`src/rtl/mtimer_multi.sv`:
```
// Multi-hart machine timer: shared 64-bit mtime, per-hart mtimecmp and msip.
// Decodes a 64 KiB window at BASE; read data is registered (one-cycle latency).
module mtimer_multi #(
    parameter int unsigned NUM_HARTS = 1,
    parameter logic [31:0] BASE      = 32'h4400_0000,
    parameter int unsigned DIV       = 1
) (
    input  logic                 clk,
    input  logic                 rstn,
    input  logic                 valid,
    input  logic                 write,
    input  logic [3:0]           wmask,
    input  logic [31:0]          wdata,
    input  logic [31:0]          addr,
    output logic [31:0]          rdata,
    output logic [NUM_HARTS-1:0] irq_timer,
    output logic [NUM_HARTS-1:0] irq_soft
);

    localparam logic [15:0] DivLast = 16'(DIV - 1);

    logic        hit;
    logic [15:0] off;
    logic [13:0] word;
    logic        wr_en;
    logic        sel_msip;
    logic        sel_cmp;
    logic        sel_mtime_lo;
    logic        sel_mtime_hi;
    logic [2:0]  msip_idx;
    logic [2:0]  cmp_idx;
    logic        unused_bits;

    logic [63:0]                 mtime_q, mtime_d;
    logic [15:0]                 presc_q, presc_d;
    logic [NUM_HARTS-1:0][63:0]  cmp_q, cmp_d;
    logic [NUM_HARTS-1:0]        msip_q, msip_d;
    logic [NUM_HARTS-1:0]        irq_timer_q, irq_timer_d;
    logic [31:0]                 rdata_q, rdata_d;

    assign hit          = addr[31:16] == BASE[31:16];
    assign off          = addr[15:0];
    assign word         = off[15:2];
    assign wr_en        = valid & write & hit;
    assign msip_idx     = off[4:2];
    assign cmp_idx      = off[5:3];
    assign sel_msip     = {18'b0, word} < NUM_HARTS;
    assign sel_cmp      = (off[15:14] == 2'b01) && ({21'b0, off[13:3]} < NUM_HARTS);
    assign sel_mtime_lo = word == 14'h2FFE;
    assign sel_mtime_hi = word == 14'h2FFF;
    assign unused_bits  = ^off[1:0];

    function automatic logic [31:0] merge(input logic [31:0] old_val,
                                          input logic [31:0] new_val,
                                          input logic [3:0]  mask);
        logic [31:0] res;
        res = old_val;
        for (int i = 0; i < 4; i++) begin
            if (mask[i]) res[8*i +: 8] = new_val[8*i +: 8];
        end
        return res;
    endfunction

    always_comb begin
        mtime_d = mtime_q;
        presc_d = presc_q;
        cmp_d   = cmp_q;
        msip_d  = msip_q;

        if (presc_q == DivLast) begin
            presc_d = '0;
            mtime_d = mtime_q + 64'd1;
        end else begin
            presc_d = presc_q + 16'd1;
        end

        // An mtime write replaces the increment entirely and restarts the prescaler.
        if (wr_en && sel_mtime_lo) begin
            mtime_d = {mtime_q[63:32], merge(mtime_q[31:0], wdata, wmask)};
            presc_d = '0;
        end
        if (wr_en && sel_mtime_hi) begin
            mtime_d = {merge(mtime_q[63:32], wdata, wmask), mtime_q[31:0]};
            presc_d = '0;
        end

        for (int h = 0; h < NUM_HARTS; h++) begin
            if (wr_en && sel_cmp && cmp_idx == 3'(h)) begin
                if (off[2]) cmp_d[h][63:32] = merge(cmp_q[h][63:32], wdata, wmask);
                else        cmp_d[h][31:0]  = merge(cmp_q[h][31:0], wdata, wmask);
            end
            if (wr_en && sel_msip && msip_idx == 3'(h) && wmask[0]) begin
                msip_d[h] = wdata[0];
            end
        end
    end

    always_comb begin
        irq_timer_d = '0;
        for (int h = 0; h < NUM_HARTS; h++) begin
            irq_timer_d[h] = mtime_q >= cmp_q[h];
        end
    end

    always_comb begin
        rdata_d = 32'hFFFF_FFFF;
        if (hit) begin
            rdata_d = '0;
            for (int h = 0; h < NUM_HARTS; h++) begin
                if (sel_msip && msip_idx == 3'(h)) rdata_d = {31'b0, msip_q[h]};
                if (sel_cmp && cmp_idx == 3'(h)) begin
                    rdata_d = off[2] ? cmp_q[h][63:32] : cmp_q[h][31:0];
                end
            end
            if (sel_mtime_lo) rdata_d = mtime_q[31:0];
            if (sel_mtime_hi) rdata_d = mtime_q[63:32];
        end
    end

    always_ff @(posedge clk) begin
        if (!rstn) begin
            mtime_q     <= '0;
            presc_q     <= '0;
            cmp_q       <= '1;
            msip_q      <= '0;
            irq_timer_q <= '0;
            rdata_q     <= '0;
        end else begin
            mtime_q     <= mtime_d;
            presc_q     <= presc_d;
            cmp_q       <= cmp_d;
            msip_q      <= msip_d;
            irq_timer_q <= irq_timer_d;
            rdata_q     <= rdata_d;
        end
    end

    assign rdata     = rdata_q;
    assign irq_timer = irq_timer_q;
    assign irq_soft  = msip_q;

endmodule

```
`config.mk`:
```
export PLATFORM = asap7
export DESIGN_NAME = mtimer_multi
export DESIGN_NICKNAME = d
export VERILOG_FILES = /design/src/rtl/mtimer_multi.sv
export SDC_FILE = /design/constraint.sdc
export NUM_CORES = 1
export LEC_CHECK = 0
export BUFFER_PORTS_ARGS = -buffer_cell BUFx4_ASAP7_75t_R
export CAP_MARGIN = 25
export CORE_UTILIZATION = 45
export CORNER = TC
export CTS_CLUSTER_DIAMETER = 10
export DETAILED_ROUTE_END_ITERATION = 7
export GPL_ROUTABILITY_DRIVEN = 0
export PLACE_DENSITY_LB_ADDON = 0.25
export RECOVER_POWER = 100
export SLEW_MARGIN = 20
export SYNTH_ARGS = -nofsm -noshare
export SYNTH_HDL_FRONTEND = slang
export SYNTH_SLANG_ARGS = --single-unit
```
`constraint.sdc`:
```
# times in ps, capacitances in fF
create_clock -name clk -period 840 [get_ports clk]
set_clock_uncertainty 20 [all_clocks]
set_input_delay 126 -clock clk [delete_from_list [all_inputs] [get_ports clk]]
set_output_delay 126 -clock clk [all_outputs]
set_load 3 [all_outputs]
```
`asap7_excerpts/config.mk`:
```
# Some lines of asap7/config.mk
# A value set with ?= is a default, which the design's own settings replace.
export DONT_USE_CELLS          = *x1p*_ASAP7* *xp*_ASAP7*
export DONT_USE_CELLS          += SDF* ICG*
export MIN_ROUTING_LAYER       ?= M2
export MIN_CLK_ROUTING_LAYER   ?= M4
export MAX_ROUTING_LAYER       ?= M7
```
`asap7_excerpts/tech.lef`:
```
# Some lines of asap7/lef/asap7_tech_1x_201209.lef
LAYER M2
  TYPE ROUTING ;
  DIRECTION HORIZONTAL ;
  WIDTH 0.018 ;
  PITCH 0.045 0.036 ;
END M2
LAYER M3
  TYPE ROUTING ;
  DIRECTION VERTICAL ;
  PITCH 0.036 ;
  WIDTH 0.018 ;
END M3
LAYER M4
  TYPE ROUTING ;
  DIRECTION HORIZONTAL ;
  PITCH 0.048 ;
  WIDTH 0.024 ;
END M4
LAYER M5
  TYPE ROUTING ;
  DIRECTION VERTICAL ;
  PITCH 0.048 ;
  WIDTH 0.024 ;
END M5
LAYER M6
  TYPE ROUTING ;
  DIRECTION HORIZONTAL ;
  PITCH 0.064 ;
  WIDTH 0.032 ;
END M6
LAYER M7
  TYPE ROUTING ;
  DIRECTION VERTICAL ;
  PITCH 0.064 ;
  WIDTH 0.032 ;
  TYPE ROUTING ;
  DIRECTION VERTICAL ;
END M7
# Some lines of asap7/lef/asap7sc7p5t_28_R_1x_220121a.lef
SITE asap7sc7p5t
  CLASS CORE ;
  SIZE 0.054 BY 0.270 ;
END asap7sc7p5t
```
`asap7_excerpts/setRC.tcl`:
```
# Some lines of asap7/setRC.tcl
# kohm/um and fF/um, for estimates until the routed wires are extracted.
set_layer_rc -layer M2 -resistance 4.62311E-02 -capacitance 1.84542E-01
set_layer_rc -layer M3 -resistance 3.63251E-02 -capacitance 1.53955E-01
set_layer_rc -layer M4 -resistance 2.03083E-02 -capacitance 1.89434E-01
set_layer_rc -layer M5 -resistance 1.93005E-02 -capacitance 1.71593E-01
set_layer_rc -layer M6 -resistance 1.18619E-02 -capacitance 1.76146E-01
set_layer_rc -layer M7 -resistance 1.25311E-02 -capacitance 1.47030E-01
set_wire_rc -signal -resistance 3.23151E-02 -capacitance 1.73323E-01
set_wire_rc -clock -resistance 5.13971E-02 -capacitance 1.44549E-01
```
`asap7_excerpts/cells.lib`:
```
/* Parts of the Liberty data used for synthesis and timing (excerpt, values as in the source). It
   holds, for a selection of cell families, the type with the most instances after synthesis of the
   first run. It also covers part of the worst setup path after layout of the first run. Some of
   that path's arcs have their delay table, in full. All files have the units and conditions of the
   first. Other cells, attributes and tables are omitted. */
/* asap7/lib/NLDM/asap7sc7p5t_AO_RVT_TT_nldm_211120.lib.gz */
library (asap7sc7p5t_AO_RVT_TT_nldm_211120) {
  delay_model : table_lookup;
  capacitive_load_unit (1,ff);
  leakage_power_unit : "1pW";
  time_unit : "1ps";
  voltage_unit : "1V";
  nom_temperature : 25;
  nom_voltage : 0.7;
  operating_conditions (PVT_0P7V_25C) {
    process : 1;
    temperature : 25;
    voltage : 0.7;
  }
  lu_table_template (delay_template_7x7_x1) {
    variable_1 : input_net_transition;
    variable_2 : total_output_net_capacitance;
  }
  cell (AOI21x1_ASAP7_75t_R) {
    area : 0.11664;
    pin (Y) {
      direction : output;
      function : "(!A1 * !B) + (!A2 * !B)";
      timing () {
        related_pin : "A2";
        timing_sense : negative_unate;
        timing_type : combinational;
        cell_rise (delay_template_7x7_x1) {
          index_1 ("5, 10, 20, 40, 80, 160, 320");
          index_2 ("0.36, 0.72, 1.44, 2.88, 5.76, 11.52, 23.04");
          values ( \
            "8.81627, 10.2534, 13.0825, 18.6841, 29.846, 52.1161, 96.6249", \
            "10.205, 11.6247, 14.4887, 20.0967, 31.2791, 53.5571, 98.0454", \
            "12.4691, 14.1163, 17.1697, 22.8172, 33.9947, 56.2696, 100.784", \
            "15.6743, 17.6764, 21.3561, 27.8388, 39.3208, 61.6117, 106.311", \
            "20.0445, 22.7222, 27.3163, 35.4464, 48.9634, 72.4076, 117.14", \
            "26.1347, 29.6034, 35.6474, 46.218, 63.007, 91.2883, 138.723", \
            "35.3782, 39.8761, 47.9934, 61.3944, 83.2175, 118.549, 175.997" \
          );
        }
      }
    }
    pin (A1) {
      direction : input;
      capacitance : 1.11252;
      rise_capacitance : 1.09883;
      fall_capacitance : 1.11252;
    }
    pin (A2) {
      direction : input;
      capacitance : 0.963289;
      rise_capacitance : 0.963289;
      fall_capacitance : 0.962465;
    }
    pin (B) {
      direction : input;
      capacitance : 1.13437;
      rise_capacitance : 1.13437;
      fall_capacitance : 1.1324;
    }
  }
}
/* asap7/lib/NLDM/asap7sc7p5t_INVBUF_RVT_TT_nldm_220122.lib.gz */
library (asap7sc7p5t_INVBUF_RVT_TT_nldm_211120) {
  cell (INVx1_ASAP7_75t_R) {
    area : 0.04374;
    leakage_power () {
      value : 51.1588;
    }
    pin (Y) {
      direction : output;
      function : "!A";
    }
    pin (A) {
      direction : input;
      capacitance : 0.619928;
      rise_capacitance : 0.619928;
      fall_capacitance : 0.619647;
    }
  }
}
/* asap7/lib/NLDM/asap7sc7p5t_SEQ_RVT_TT_nldm_220123.lib */
library (asap7sc7p5t_SEQ_RVT_TT_nldm_220123) {
  cell (DFFHQNx1_ASAP7_75t_R) {
    area : 0.2916;
    leakage_power () {
      value : 229.737;
    }
    pin (QN) {
      direction : output;
      function : "IQN";
    }
    pin (CLK) {
      direction : input;
      capacitance : 0.474736;
      rise_capacitance : 0.474467;
      fall_capacitance : 0.474736;
    }
    pin (D) {
      direction : input;
      capacitance : 0.558822;
      rise_capacitance : 0.558822;
      fall_capacitance : 0.555706;
    }
    ff (IQN,IQNN) {
      clocked_on : "CLK";
      next_state : "!D";
    }
  }
}
/* asap7/lib/NLDM/asap7sc7p5t_SIMPLE_RVT_TT_nldm_211120.lib.gz */
library (asap7sc7p5t_SIMPLE_RVT_TT_nldm_211120) {
  lu_table_template (delay_template_7x7_x1) {
    variable_1 : input_net_transition;
    variable_2 : total_output_net_capacitance;
  }
  cell (NAND3x1_ASAP7_75t_R) {
    area : 0.16038;
    pin (Y) {
      direction : output;
      function : "(!A) + (!B) + (!C)";
      timing () {
        related_pin : "A";
        timing_sense : negative_unate;
        timing_type : combinational;
        cell_rise (delay_template_7x7_x1) {
          index_1 ("5, 10, 20, 40, 80, 160, 320");
          index_2 ("0.72, 1.44, 2.88, 5.76, 11.52, 23.04, 46.08");
          values ( \
            "9.71966, 12.912, 18.8652, 30.5001, 53.3119, 98.8595, 189.72", \
            "11.3583, 14.5689, 20.5383, 32.164, 55.0743, 100.603, 191.537", \
            "14.7133, 18.0417, 23.9237, 35.6687, 58.6012, 104.261, 195.142", \
            "19.5648, 24.0707, 31.2752, 42.906, 65.9822, 111.641, 202.353", \
            "26.5567, 32.7135, 42.4809, 57.1738, 81.1488, 126.105, 217.32", \
            "37.1159, 45.3909, 58.5854, 78.8915, 109.682, 156.915, 247.111", \
            "53.4561, 64.2984, 82.1594, 109.106, 151.982, 214.241, 308.337" \
          );
        }
      }
    }
    pin (A) {
      direction : input;
      capacitance : 1.29358;
      rise_capacitance : 1.29249;
      fall_capacitance : 1.29358;
    }
    pin (B) {
      direction : input;
      capacitance : 1.26033;
      rise_capacitance : 1.26033;
      fall_capacitance : 1.20717;
    }
    pin (C) {
      direction : input;
      capacitance : 1.208;
      rise_capacitance : 1.208;
      fall_capacitance : 1.14982;
    }
  }
  cell (NOR2x1_ASAP7_75t_R) {
    area : 0.08748;
    leakage_power () {
      value : 82.0628;
    }
    pin (Y) {
      direction : output;
      function : "(!A * !B)";
      timing () {
        related_pin : "B";
        timing_sense : negative_unate;
        timing_type : combinational;
        cell_fall (delay_template_7x7_x1) {
          index_1 ("5, 10, 20, 40, 80, 160, 320");
          index_2 ("0.72, 1.44, 2.88, 5.76, 11.52, 23.04, 46.08");
          values ( \
            "7.43746, 9.9339, 14.7059, 24.0768, 42.7838, 80.1094, 154.764", \
            "9.06089, 11.5417, 16.4448, 25.7787, 44.5342, 81.8424, 156.466", \
            "11.6821, 14.8341, 19.867, 29.299, 48.0189, 85.2409, 159.968", \
            "15.2783, 19.5744, 26.2043, 36.3938, 55.0684, 92.5107, 166.811", \
            "20.1884, 25.9605, 35.1044, 48.7026, 69.7167, 107.044, 181.205", \
            "26.9752, 34.8514, 47.2917, 66.0905, 94.0984, 135.964, 210.14", \
            "36.3657, 47.0843, 63.6853, 89.4632, 127.108, 184.665, 268.804" \
          );
        }
      }
    }
    pin (A) {
      direction : input;
      capacitance : 1.00136;
      rise_capacitance : 0.963743;
      fall_capacitance : 1.00136;
    }
    pin (B) {
      direction : input;
      capacitance : 1.01718;
      rise_capacitance : 1.01718;
      fall_capacitance : 1.01471;
    }
  }
}
```
# Yosys cells after proc, flatten, opt, wreduce, memory -nomap -nowiden
# Index checks and enable logic that the tools add are counted.
# op_classes
n_eq_ne,13
n_reduce_logical,32
add_sub_neg,2
muxes,13
order_cmp,3
n_bitwise,5
# ops
cell,count
64-bit two-way mux,3
32-bit two-way mux,5
"64-bit by 1-bit adder with 64-bit output, second input constant",1
64-bit >= comparator,1
3-bit AND reduction,16
8-bit two-way mux,4
"14-bit == test, second input constant",2
"16-bit by 1-bit adder with 16-bit output, second input constant",1
"16-bit by 15-bit == test with 1-bit output, second input constant",1
16-bit zero test,1
"2-bit != test, second input constant",8
"14-bit by 1-bit < comparator with 1-bit output, second input constant",1
"11-bit by 1-bit < comparator with 1-bit output, second input constant",1
1-bit logical AND,10
3-bit zero test,2
2-bit nonzero test,2
4-bit OR reduction,1
1-bit NOT,3
1-bit bitwise AND,2
"2-bit by 1-bit == test with 1-bit output, second input constant",1
"2-bit by 1-bit != test with 1-bit output, second input constant",1
1-bit two-way mux,1
# word_totals
in_bits,72
register_bits,178
wordCells,88
output_inout_bits,34

# Longest topological paths before layout
# Gate-level depths: netlist of the first run.
# logic_depth
depth_word,7
depth_mapped,11
mapped_depth_nobuf,8

# Worst setup path after synthesis of the first run
# No wires, ideal clock.
# synth_path
path_type,input port to flip-flop
start,input port addr[27]
end,register mtime_q[13]
setup_slack_ps,339.7
setup_time_ps,6.8
arrival_time_ps,473.5
n_path_buf,3
t_required_ps,813.2
stages,10
path_cell_list,OR4x1 OR5x1 OR4x1 BUFx2 OA21x2 BUFx2 BUFx2 AO21x1 AO21x1 OA211x2
# synth_via
elab_chain_len,5
word_cells_on_any_way,9
cone_classes,eq/ne: 2; mux: 1; bitwise: 2; reduce/logical: 4
# synth_rtl
element,line,rtl
from (decl),14,"input logic [31:0] addr,"
16-bit by 15-bit == test with 1-bit output *,41,assign hit = addr[31:16] == BASE[31:16];
1-bit bitwise AND *,44,assign wr_en = valid & write & hit;
1-bit logical AND (on tied branches),"78, 82",
2-bit != test (no line) (tied with other cells),--,
3-bit AND reduction (no line),--,
to (signal assigned),129,mtime_q <= mtime_d;
to (decl),34,"logic [63:0] mtime_q, mtime_d;"
# Mark *: on every way between the ends. The rest lies on a longest branch, timed or not. The select of a mux whose other input is x is not followed.
# A chain may end at the register's enable or synchronous reset.

# Worst setup path in the final report of the first run
# layout_path
start,input port addr[2]
end,register mtime_q[6]
# layout_via
elab_chain_len,4
word_cells_on_any_way,9
cone_classes,eq/ne: 3; mux: 1; bitwise: 1; reduce/logical: 4
# layout_rtl
element,line
14-bit == test (on tied branches),"49, 50"
1-bit logical AND (on tied branches),"78, 82"
2-bit != test (no line) (tied with other cells),--
3-bit AND reduction (no line),--
# Parallel ways exist; a longest one is shown, timed or not. The select of a mux whose other input is x is not followed.

# Use of the excerpt's cells after synthesis of the first run
# synth_cells_by_type
cell,count,area_um2
DFFHQNx1,178,51.905
INVx1,150,6.561
NOR2x1,131,11.460
AOI21x1,19,2.216
NAND3x1,2,0.321
types not in the excerpt (27),989,101.521
all cells,1469,173.983

# Cell delays on the worst setup path of the routed design of the first run
# Loads are pin plus wire capacitance. Wire resistance can move a delay away from a plain table lookup.
# layout_path_start
path_type,input port to flip-flop
input_arrival_ps,126.0
# layout_arcs
cell,pins,edges,input_wire_delay_ps,input_transition_ps,fanout,output_load_fF,cell_delay_ps,out_arrival_ps
BUFx2,A to Y,rise to rise,0.1,0.2,33,30.43,64.4,190.5
INVx1,A to Y,rise to fall,20.1,162.1,9,11.74,91.2,301.8
NAND3x1,A to Y,fall to rise,4.8,116.4,3,2.21,44.5,351.1
NOR2x1,B to Y,rise to fall,0.1,48.1,17,18.49,75.3,426.5
AOI21x1,A2 to Y,fall to rise,6.8,148.9,11,8.99,75.8,509.0
AO21x1,B to Y,rise to rise,2.0,108.0,2,1.79,35.4,546.5
AO21x1,B to Y,rise to rise,0.3,21.9,1,0.69,18.7,565.4
AND3x1,B to Y,rise to rise,0.1,13.9,1,0.73,25.0,590.5
# layout_path_end
arrival_time_ps,590.6
t_required_ps,887.3
setup_slack_ps,296.8

==> reports/metrics.yaml, run 1 <==
power:
  peakVddDrop_mv: 1.38
  intPower_w: 0.000394
  leakagePower_nw: 186
  swShare: 0.238
  power_w: 0.000518
  comb_power_share: 0.072
  seqPwrFrac: 0.487
  power.switching_w: 0.000123
  p_per_area_mw_per_mm2: 2760
  clkPwrFrac: 0.441
cells_and_area:
  final_layout_size_suffix_gt1_frac: 0.319
  syn2layout_area_growth_pct: 7.75
  num_antenna_cells: 0
  fillers: 1989
  final_core_util: 0.492
  nets: 1568
timing:
  worst_pin_slew_ps: 238
  min_period_ps: 543
  worst_slack_ps: 297
  max_freq_mhz: 1840
  finalCritPeriodShare: 0.647
  tns_ps: 0
  relSlewSlack: 0.257
  final_max_slew_viol_count: 0
  hold_viol_final: 0
  rsz0062_at_grt: "no"
  setup_violations: 0
  fin_hold_ws_ps: 48.7
logic_synthesis:
  syn_nets: 1541
  synth_seq_cells: 178
  yosysWarnings: 1
  ys_seq_area_frac: 0.298
  syn_area_um2: 174
  yosysUniqueCellTypes: 32
  yosys.area.top_type: "DFFHQNx1"
  async_reset_ff_frac: 0
  synthFlopType: "DFFHQNx1"
  yosys.area.top_type_share: 0.298
  synth.avg_cell_area_um2: 0.118
  synthTopCellsByArea: "DFFHQNx1 30%, NOR2x1 6.6%, AND2x2 6.2%, OAI21x1 5.7%, OA21x2 5.0%"
  synthCells: 1469
placed_design:
  port_buffers: 103
  dp_slack_ps: 249
  dp_hpwl_mm: 3.07
critical_path:
  critPathMaxStageDelay_ps: 91
  r2r_slack_ps: 333
  startpoint_type: "primary input"
  worstSetupEndpointType: "register"
  arrival_ps: 591
  path_class: "primary input to register"
  critPathBufInv: 2
  path_delay_family: "buffers and inverters"
  cp_cell_sequence: "BUFx2 > INVx1 > NAND3x1 > NOR2x1 > AOI21x1 > AO21x1 > AO21x1 > AND3x1"
  crit_required_ps: 887
  crit_fanout: 33
  cp_common_cell: "AO21x1"
  critPathSlowestCell: "INVx1"
hold_path:
  min_path_type: "register to register"
clocking:
  ctsResizeCount: 0
  clk_latency_ps: 89
  cts.sinks: 178
  ctsHoldBuffers: 0
  clk_pin_slew_ps: 18
  cts_setup_buffers: 0
  cts_tree: "done"
  root_buffer: "BUFx4"
  clock_path_buffers: 2
  cts-buffers-inserted: 17
  cts_htree_levels: 4
detailed_routing:
  drc: 0
  via_per_inst: 8.16
  wirelength_mm: 4.18
  drt-initial-drc-count: 265
  ant_nets: 0
  wl_per_cell_um: 2.53
  routed-via-count: 13500
  drt_pre_antenna_iters: 4
global_route:
  grt_max_degree: 98
  first_global_vias: 12100
  grtUsageTotal: 0.106
  grt_overflow: 0
  grt_pass1_wl_mm: 6.38
die:
  core-area_um2: 381
  io_pins: 106
  die_y_um: 21.7
  die_w_um: 21.7
  rows: 72
  start_util: 0.457
  die_area_um2: 469
job:
  drv_cap: 0
run_status:
  status: "finished, final reports clean"
==> flip-flops by register name, indices dropped and copies added, names as in the netlist <==
| name | cells |
|---|---|
| cmp_q | 64 |
| irq_soft | 1 |
| irq_timer | 1 |
| mtime_q | 64 |
| presc_q | 16 |
| rdata | 32 |
==> cells in the final DEF, fill, tap and decap left out, drive strengths merged, types with 27 or more instances in the layout <==
master / synthesis / routed
AND3: 44 / 44
XNOR2: 29 / 29
NAND2: 83 / 83
NOR2: 131 / 131
AO221: 41 / 41
OA21: 86 / 86
AO32: 27 / 27
OR3: 45 / 45
OAI21: 85 / 85
OR4: 45 / 45
OA211: 40 / 40
INV: 150 / 157
AO22: 34 / 34
DFFHQN: 178 / 178
AND2: 123 / 123
BUF: 102 / 135
AO21: 91 / 91
==> metal layers <==
metal  up-vias  GRT usage  wire length, um
M6           0          0                0
M1        5198          -                -
M5           0     0.0200               72
M2        7346      0.247             1610
M4          81     0.0288              450
M7           -          0                0
M3         860      0.216             2040
==> path summary, 6_finish.rpt <==
path	startpoint	to	cells after the start
setup / recovery	addr[2]	mtime_q[6]$_SDFFE_PN0P_	8
hold / removal	cmp_q[4]$_SDFFE_PN1P_	cmp_q[4]$_SDFFE_PN1P_	2
setup reg to reg	mtime_q[0]$_SDFFE_PN0P_	mtime_q[59]$_SDFFE_PN0P_	8
hold reg to reg	cmp_q[4]$_SDFFE_PN1P_	cmp_q[4]$_SDFFE_PN1P_	2
==> worst register-to-register path, stage by stage (launching register included) <==
cell      delay, ps
DFFHQNx1         76
OR5x1            69
OR4x1            80
OR4x1            74
OR4x1            59
OR4x1            48
NAND2x1          13
AO32x1           26
OA211x2          26
==> through the flow <==
step                      area [um2]  cells
after floorplan                  174   1469
after global placement           182   1621
after detailed placement         182   1621
after CTS                        188   1653
after global routing             187   1653
final                            187   1653
==> power groups by stage <==
stage / sequential, W / clock (W) / combinational [W]
floorplan: 0.000261 / 0 / 0.0000194
global placement: 0.000261 / 0 / 0.0000375
detailed placement: 0.000261 / 0 / 0.0000376
CTS: 0.000252 / 0.000230 / 0.0000377
global route: 0.000252 / 0.000238 / 0.0000392
finish: 0.000252 / 0.000228 / 0.0000375
==> synthesized netlist by cell type (7+ instances only) <==
master    instances
AND2x2          123
AND3x1           44
AND4x1           17
AO21x1           91
AO221x1          41
AO22x1           34
AO32x1           27
AOI21x1          19
AOI22x1           7
BUFx2           101
DFFHQNx1        178
INVx1           150
MAJx2            12
NAND2x1          83
NOR2x1          131
OA211x2          40
OA21x2           86
OAI21x1          85
OR2x2            25
OR3x1            45
OR4x1            45
OR5x1            17
XNOR2x2          29
XOR2x2           17
==> final cells by class <==
type / count / area (um2) / share of cell area
clock buffer: 25 / 4.97 / 0.0265
clock inverter: 7 / 0.671 / 0.00358
inverter: 150 / 6.56 / 0.0350
multi-input combinational: 1039 / 108 / 0.576
sequential: 178 / 51.9 / 0.277
tap: 144 / 4.20 / 0.0224
timing repair buffer: 110 / 11.1 / 0.0592
==> logic make-up after synthesis <==
| group | share of synthesized area |
|---|---|
| flip-flops | 0.298 |
| buffers and inverters | 0.0805 |
| AND/OR/NAND/NOR | 0.282 |
| XOR/XNOR | 0.0424 |
| adder cells (fa/ha/maj) | 0.00905 |
| AO/OA/AOI/OAI | 0.288 |
(Power assumes the default switching activity.)
==> inputs of run 2 (changes only) <==
Clock period 840 ps to 460 ps, I/O delays scaled along.
==> run 2 against run 1 <==
Effect of this change: final area rose by 6.1%; clock power is 91% higher; global-route usage rose by 0.45 points; first-iteration DRC count is 6.4% higher; critical path depth unchanged; die area stayed put; count of clock-buffer cells in the layout is 5 lower; critical endpoint is now mtime_q[59]$_SDFFE_PN0P_; largest power group unchanged.
==> reports/metrics.yaml, run 2 (synthesis gave the netlist of run 1 again) <==
timing:
  final_max_slew_viol_count: 0  # unchanged
  max_freq_mhz: 2210
  setup_violations: 0  # unchanged
  finalCritPeriodShare: 0.982
  rsz0062_at_grt: "no"
  worst_pin_slew_ps: 190  # -47.4 ps
  hold_viol_final: 0  # unchanged
  fin_hold_ws_ps: 8.59  # -40.1 ps
  relSlewSlack: 0.405  # +0.148
  min_period_ps: 452
hold_path:
  min_path_type: "primary input to register"
  hp-start: "rstn"
  worstHoldPathCells: 3  # +1
  min_to: "cmp_q[58]$_SDFFE_PN1P_"
clocking:
  clk_latency_ps: 90  # about the same
  root_buffer: "BUFx4"
  clk_pin_slew_ps: 19  # about the same
  cts.sinks: 178  # unchanged
  clock_path_buffers: 2  # unchanged
  cts_tree: "done"
  cts_htree_levels: 4  # unchanged
  cts-buffers-inserted: 17  # unchanged
  ctsResizeCount: 0  # unchanged
  cts_setup_buffers: 0  # unchanged
  ctsHoldBuffers: 29  # +29
cells_and_area:
  post-route-cell-area_um2: 199  # +6.1%
  syn2layout_area_growth_pct: 14.3
  nets: 1685  # +7.5%
  num_antenna_cells: 0  # unchanged
  final_cell_mix: "178 x DFFHQNx1, 150 x INVx1, 131 x NOR2x1"
  layout.cells.most_common: "DFFHQNx1"
  final_layout_size_suffix_gt1_frac: 0.368  # +0.0490
die:
  start_util: 0.457  # unchanged
  rows: 72  # unchanged
  die_area_um2: 469  # unchanged
  io_pins: 106  # unchanged
  die_w_um: 21.7  # unchanged
  core-area_um2: 381  # unchanged
  die_y_um: 21.7  # unchanged
global_route:
  grt_max_degree: 81  # -17%
  grt_pass1_wl_mm: 6.67  # +4.5%
  grt_overflow: 0  # unchanged
  grtUsageTotal: 0.110  # +0.00452
  first_global_vias: 12600  # +4.0%
critical_path:
  r2r_slack_ps: 8  # -325 ps
  r2r-end: "mtime_q[59]$_SDFFE_PN0P_"
  worstSetupEndpointType: "register"
  critPathLaunch: "mtime_q[2]$_SDFFE_PN0P_"
  startpoint_type: "register"
  worstReg2RegStart: "mtime_q[2]$_SDFFE_PN0P_"
  path_class: "register to register"
  arrival_ps: 506  # -85 ps
  crit_fanout: 7  # -79%
  r2r_cells: 8  # unchanged
  crit_required_ps: 514  # -373 ps
detailed_routing:
  via_per_inst: 7.99  # -2.1%
  wl_m4_um: 447  # -0.67%
  drc: 0  # unchanged
  drt_pre_antenna_iters: 5  # +1
  routed-via-count: 14100  # +4.8%
  m2_length_mm: 1.72  # +7.0%
  ant_nets: 0  # unchanged
  wl_per_cell_um: 2.46  # -2.4%
  wl_m3_mm: 2.11  # +3.5%
  top_layer: "M5"
  wirelength_mm: 4.36  # +4.5%
  drt-initial-drc-count: 282  # +6.4%
job:
  drv_cap: 0  # unchanged
power:
  power_w: 0.000970  # +87%
  p_per_area_mw_per_mm2: 4880  # +77%
  peakVddDrop_mv: 2.35  # +70%
  leakagePower_nw: 206  # +11%
run_status:
  status: "finished, final reports clean"
placed_design:
  dpl_cell_area_um2: 190  # +4.5%
  dp_hpwl_mm: 3.27  # +6.6%
  port_buffers: 103  # unchanged
==> run 2: where the power goes <==
group / internal (W) / switching, W / total, W
Sequential: 0.000457 / 0.00000147 / 0.000459
Combinational: 0.0000374 / 0.0000392 / 0.0000767
Clock: 0.000225 / 0.000210 / 0.000435
Total: 0.000719 / 0.000251 / 0.000970
==> run 2: worst max-delay path, cell delays in order (launching register included) <==
cell,delay [ps]
DFFHQNx1,55
OR5x1,67
OR4x1,68
OR4x1,53
OR4x1,57
OR4x1,49
NAND2x1,13
AO32x1,26
OA211x2,26
==> run 2: through the flow <==
step            util  std cells  setup TNS [ps]  setup slack, ps
2_1_floorplan      -       1469               0             16.7
3_3_place_gp   0.499       1706           -22.2            -7.82
3_5_place_dp   0.499       1706           -36.4            -10.7
4_1_cts        0.522       1767               0             14.4
5_1_grt        0.522       1770               0             1.44
6_report       0.522       1770               0             8.47
==> run 2: per-layer routing <==
metal / vias to the layer above / track usage
M2: 7712 / 0.264
M7: - / 0
M4: 97 / 0.0297
M5: 0 / 0.0195
M6: 0 / 0
M1: 5432 / -
M3: 897 / 0.221
==> run 2: worst max-delay path by stage <==
stage	to	slack (ps)	cells after the start
finish	mtime_q[59]$_SDFFE_PN0P_	8	8
global placement	mtime_q[57]$_SDFFE_PN0P_	-8	9
CTS	mtime_q[19]$_SDFFE_PN0P_	14	9
detailed placement	mtime_q[63]$_SDFFE_PN0P_	-11	9
floorplan	mtime_q[13]$_SDFFE_PN0P_	17	10
global route	mtime_q[60]$_SDFFE_PN0P_	1	8
==> run 2: layout make-up <==
cell class / instances / area [um2]
Clock buffer: 20 / 4.45
Clock inverter: 12 / 2.33
Fill cell: 2005 / 182
Inverter: 150 / 6.56
Multi-Input combinational cell: 1039 / 108
Sequential cell: 178 / 51.9
Tap cell: 144 / 4.20
Timing Repair Buffer: 227 / 21.4
==> inputs of run 3 (changes only) <==
Settings changed: ABC_AREA from default to 1, GPL_ROUTABILITY_DRIVEN 0 to default.
==> run 3 against run 2 <==
Effect of this change: global-route usage rose by 0.18 points; final area rose by 14%; register-to-register slack better by 19 ps; total power is 16% higher; critical path depth up 2; critical endpoint is now mtime_q[5]$_SDFFE_PN0P_.
==> reports/metrics.yaml, run 3 <==
run_status:
  status: "finished, final reports clean"
timing:
  finalCritPeriodShare: 0.945  # -0.0369
  min_period_ps: 435  # -17.0 ps
  worst_pin_slew_ps: 229  # +38.9 ps
  relSlewSlack: 0.284  # -0.121
  rsz0062_at_grt: "no"
  hold_viol_final: 0  # unchanged
  tns_ps: 0  # unchanged
  worst_slack_ps: 25.4  # +17.0 ps
  max_freq_mhz: 2300  # +3.9%
  final_max_slew_viol_count: 0  # unchanged
  setup_violations: 0  # unchanged
detailed_routing:
  via_per_inst: 7.60  # -4.9%
  ant_nets: 0  # unchanged
  wl_m3_mm: 2.45  # +16%
  drt-initial-drc-count: 191  # -32%
  wl_m4_um: 480  # +7.4%
  top_layer: "M5"
  routed-via-count: 15400  # +8.9%
  drt_pre_antenna_iters: 4  # -1
  m2_length_mm: 2.00  # +16%
  drc: 0  # unchanged
  wirelength_mm: 5.06  # +16%
  wl_per_cell_um: 2.49  # +1.2%
clocking:
  cts_tree: "done"
  ctsResizeCount: 0  # unchanged
  clk_latency_ps: 85  # -5 ps
  cts-buffers-inserted: 17  # unchanged
  cts_setup_buffers: 0  # unchanged
  clk_pin_slew_ps: 16  # -3 ps
  cts.sinks: 178  # unchanged
  clock_path_buffers: 2  # unchanged
  root_buffer: "BUFx8"
  cts_htree_levels: 4  # unchanged
  ctsHoldBuffers: 21  # -28%
die:
  io_pins: 106  # unchanged
  rows: 79  # +9.7%
  start_util: 0.456  # -0.000972
  die_w_um: 23.5  # +8.6%
  die_area_um2: 553  # +18%
  core-area_um2: 457  # +20%
  die_y_um: 23.5  # +8.6%
logic_synthesis:
  yosys.area.top_type: "DFFHQNx1"
  synth_seq_cells: 178  # unchanged
  syn_nets: 1841  # +19%
  yosys-top-cells-count: "259 x NAND2x1, 202 x INVx1, 188 x OAI21x1"
  synth_most_common_cell: "NAND2x1"
  yosysWarnings: 1  # unchanged
  synth.avg_cell_area_um2: 0.118  # -0.56%
  async_reset_ff_frac: 0  # unchanged
  syn_area_um2: 208  # +20%
  synthTopCellsByArea: "DFFHQNx1 25%, NAND2x1 11%, OAI21x1 11%, AOI21x1 8.7%, NOR2x1 7.3%"
  yosys.area.top_type_share: 0.249  # -0.0492
  ys_seq_area_frac: 0.249  # -0.0492
  synthCells: 1769  # +20%
  yosysUniqueCellTypes: 39  # +22%
  synthFlopType: "DFFHQNx1"
hold_path:
  min_path_type: "primary input to register"
critical_path:
  worstSetupEndpointType: "register"
  crit_required_ps: 501  # -13 ps
  path_class: "primary input to register"
  startpoint_type: "primary input"
  arrival_ps: 475  # -30 ps
  crit_fanout: 47  # +40
cells_and_area:
  final_cell_mix: "261 x NAND2x1, 206 x INVx1, 188 x OAI21x1"
  fillers: 2507  # +25%
  num_antenna_cells: 0  # unchanged
  post-route-cell-area_um2: 228  # +14%
  layout.cells.most_common: "NAND2x1"
  final_core_util: 0.498  # -0.0243
  nets: 1929  # +14%
  final_layout_size_suffix_gt1_frac: 0.230  # -0.138
  syn2layout_area_growth_pct: 9.26
placed_design:
  gp_congestion: 0.624
  port_buffers: 103  # unchanged
  dp_hpwl_mm: 3.95  # +21%
  dp_slack_ps: 15.9  # +26.6 ps
  dpl_cell_area_um2: 219  # +15%
power:
  peakVddDrop_mv: 3.61  # +54%
  leakagePower_nw: 211  # +2.4%
  p_per_area_mw_per_mm2: 4930  # +1.1%
global_route:
  grt_pass1_wl_mm: 7.72  # +16%
  grt_overflow: 0  # unchanged
  grt_max_degree: 56  # -31%
  grtUsageTotal: 0.112  # +0.00179
  first_global_vias: 13900  # +11%
job:
  drv_cap: 0  # unchanged
-- run 3: cell count changes in the layout (fill, tap and decap cells not counted), moves of 41 or more --
cell	previous run	this run
BUFx3	62	19
NAND2x1	83	261
OR3x1	45	4
AOI21x1	19	155
AND2x2	123	44
INVx1	150	206
AO221x1	41	0
OAI21x1	85	188
NOR2x1	131	185
-- run 3: path summary, 6_finish.rpt --
path | to | cells past startpoint | slack [ps] | from
worst max-delay path | mtime_q[5]$_SDFFE_PN0P_ | 10 | 25 | addr[2]
worst max register to register | mtime_q[59]$_SDFFE_PN0P_ | 10 | 28 | mtime_q[6]$_SDFFE_PN0P_
worst min-delay path | mtime_q[36]$_SDFFE_PN0P_ | 3 | 3 | wdata[4]
worst min register to register | cmp_q[9]$_SDFFE_PN1P_ | 1 | 37 | cmp_q[9]$_SDFFE_PN1P_
-- run 3: cell type report --
class	count	area [um2]	share of cell area
flip-flops and latches	178	51.9	0.228
multi-input cells	1292	139	0.609
clock buffers	25	7.38	0.0324
inverters	213	9.52	0.0418
well taps	158	4.61	0.0202
clock inverters	6	0.787	0.00346
repair buffers	155	14.9	0.0653
-- run 3: power by group --
group / internal (W) / leakage [nW] / switching, W
Combinational: 0.0000459 / 160 / 0.0000556
Sequential: 0.000461 / 38.8 / 0.00000212
Clock: 0.000348 / 12.3 / 0.000209
Total: 0.000855 / 211 / 0.000266
-- run 3: metrics by stage --
step | instances | hold slack (ps) | total power, W
finish | 2027 | 2.71 | 0.00112
global route | 2027 | 0.323 | 0.00115
CTS | 2026 | 1.17 | 0.00113
detailed placement | 1974 | 37.3 | 0.000576
global placement | 1974 | 36.5 | 0.000575
floorplan | 1769 | 34.9 | 0.000536
-- run 3: routing by layer --
metal  track usage  vias up
M1               -     5962
M2           0.267     8533
M3           0.223      802
M4          0.0289      102
M5          0.0275        0
M6               0        0
M7               0        -
-- run 3: logic make-up (layout without fill, tap and decap cells) --
logic type | Yosys count | count (layout) | share of synthesized area
compound gates | 550 | 550 | 0.296
simple gates | 674 | 674 | 0.325
buf+inv | 299 | 399 | 0.0806
fa+ha+maj | 17 | 17 | 0.0107
xor+xnor | 51 | 51 | 0.0393
flops | 178 | 178 | 0.249
-- run 3: critical path, cell delays in order --
cell and delay [ps]:
BUFx2 57, INVx2 68, AND2x2 47, NAND3x1 30
NOR2x2 19, BUFx4 67, AND2x2 50, NOR2x1 20
NAND2x1 14, AOI21x1 12
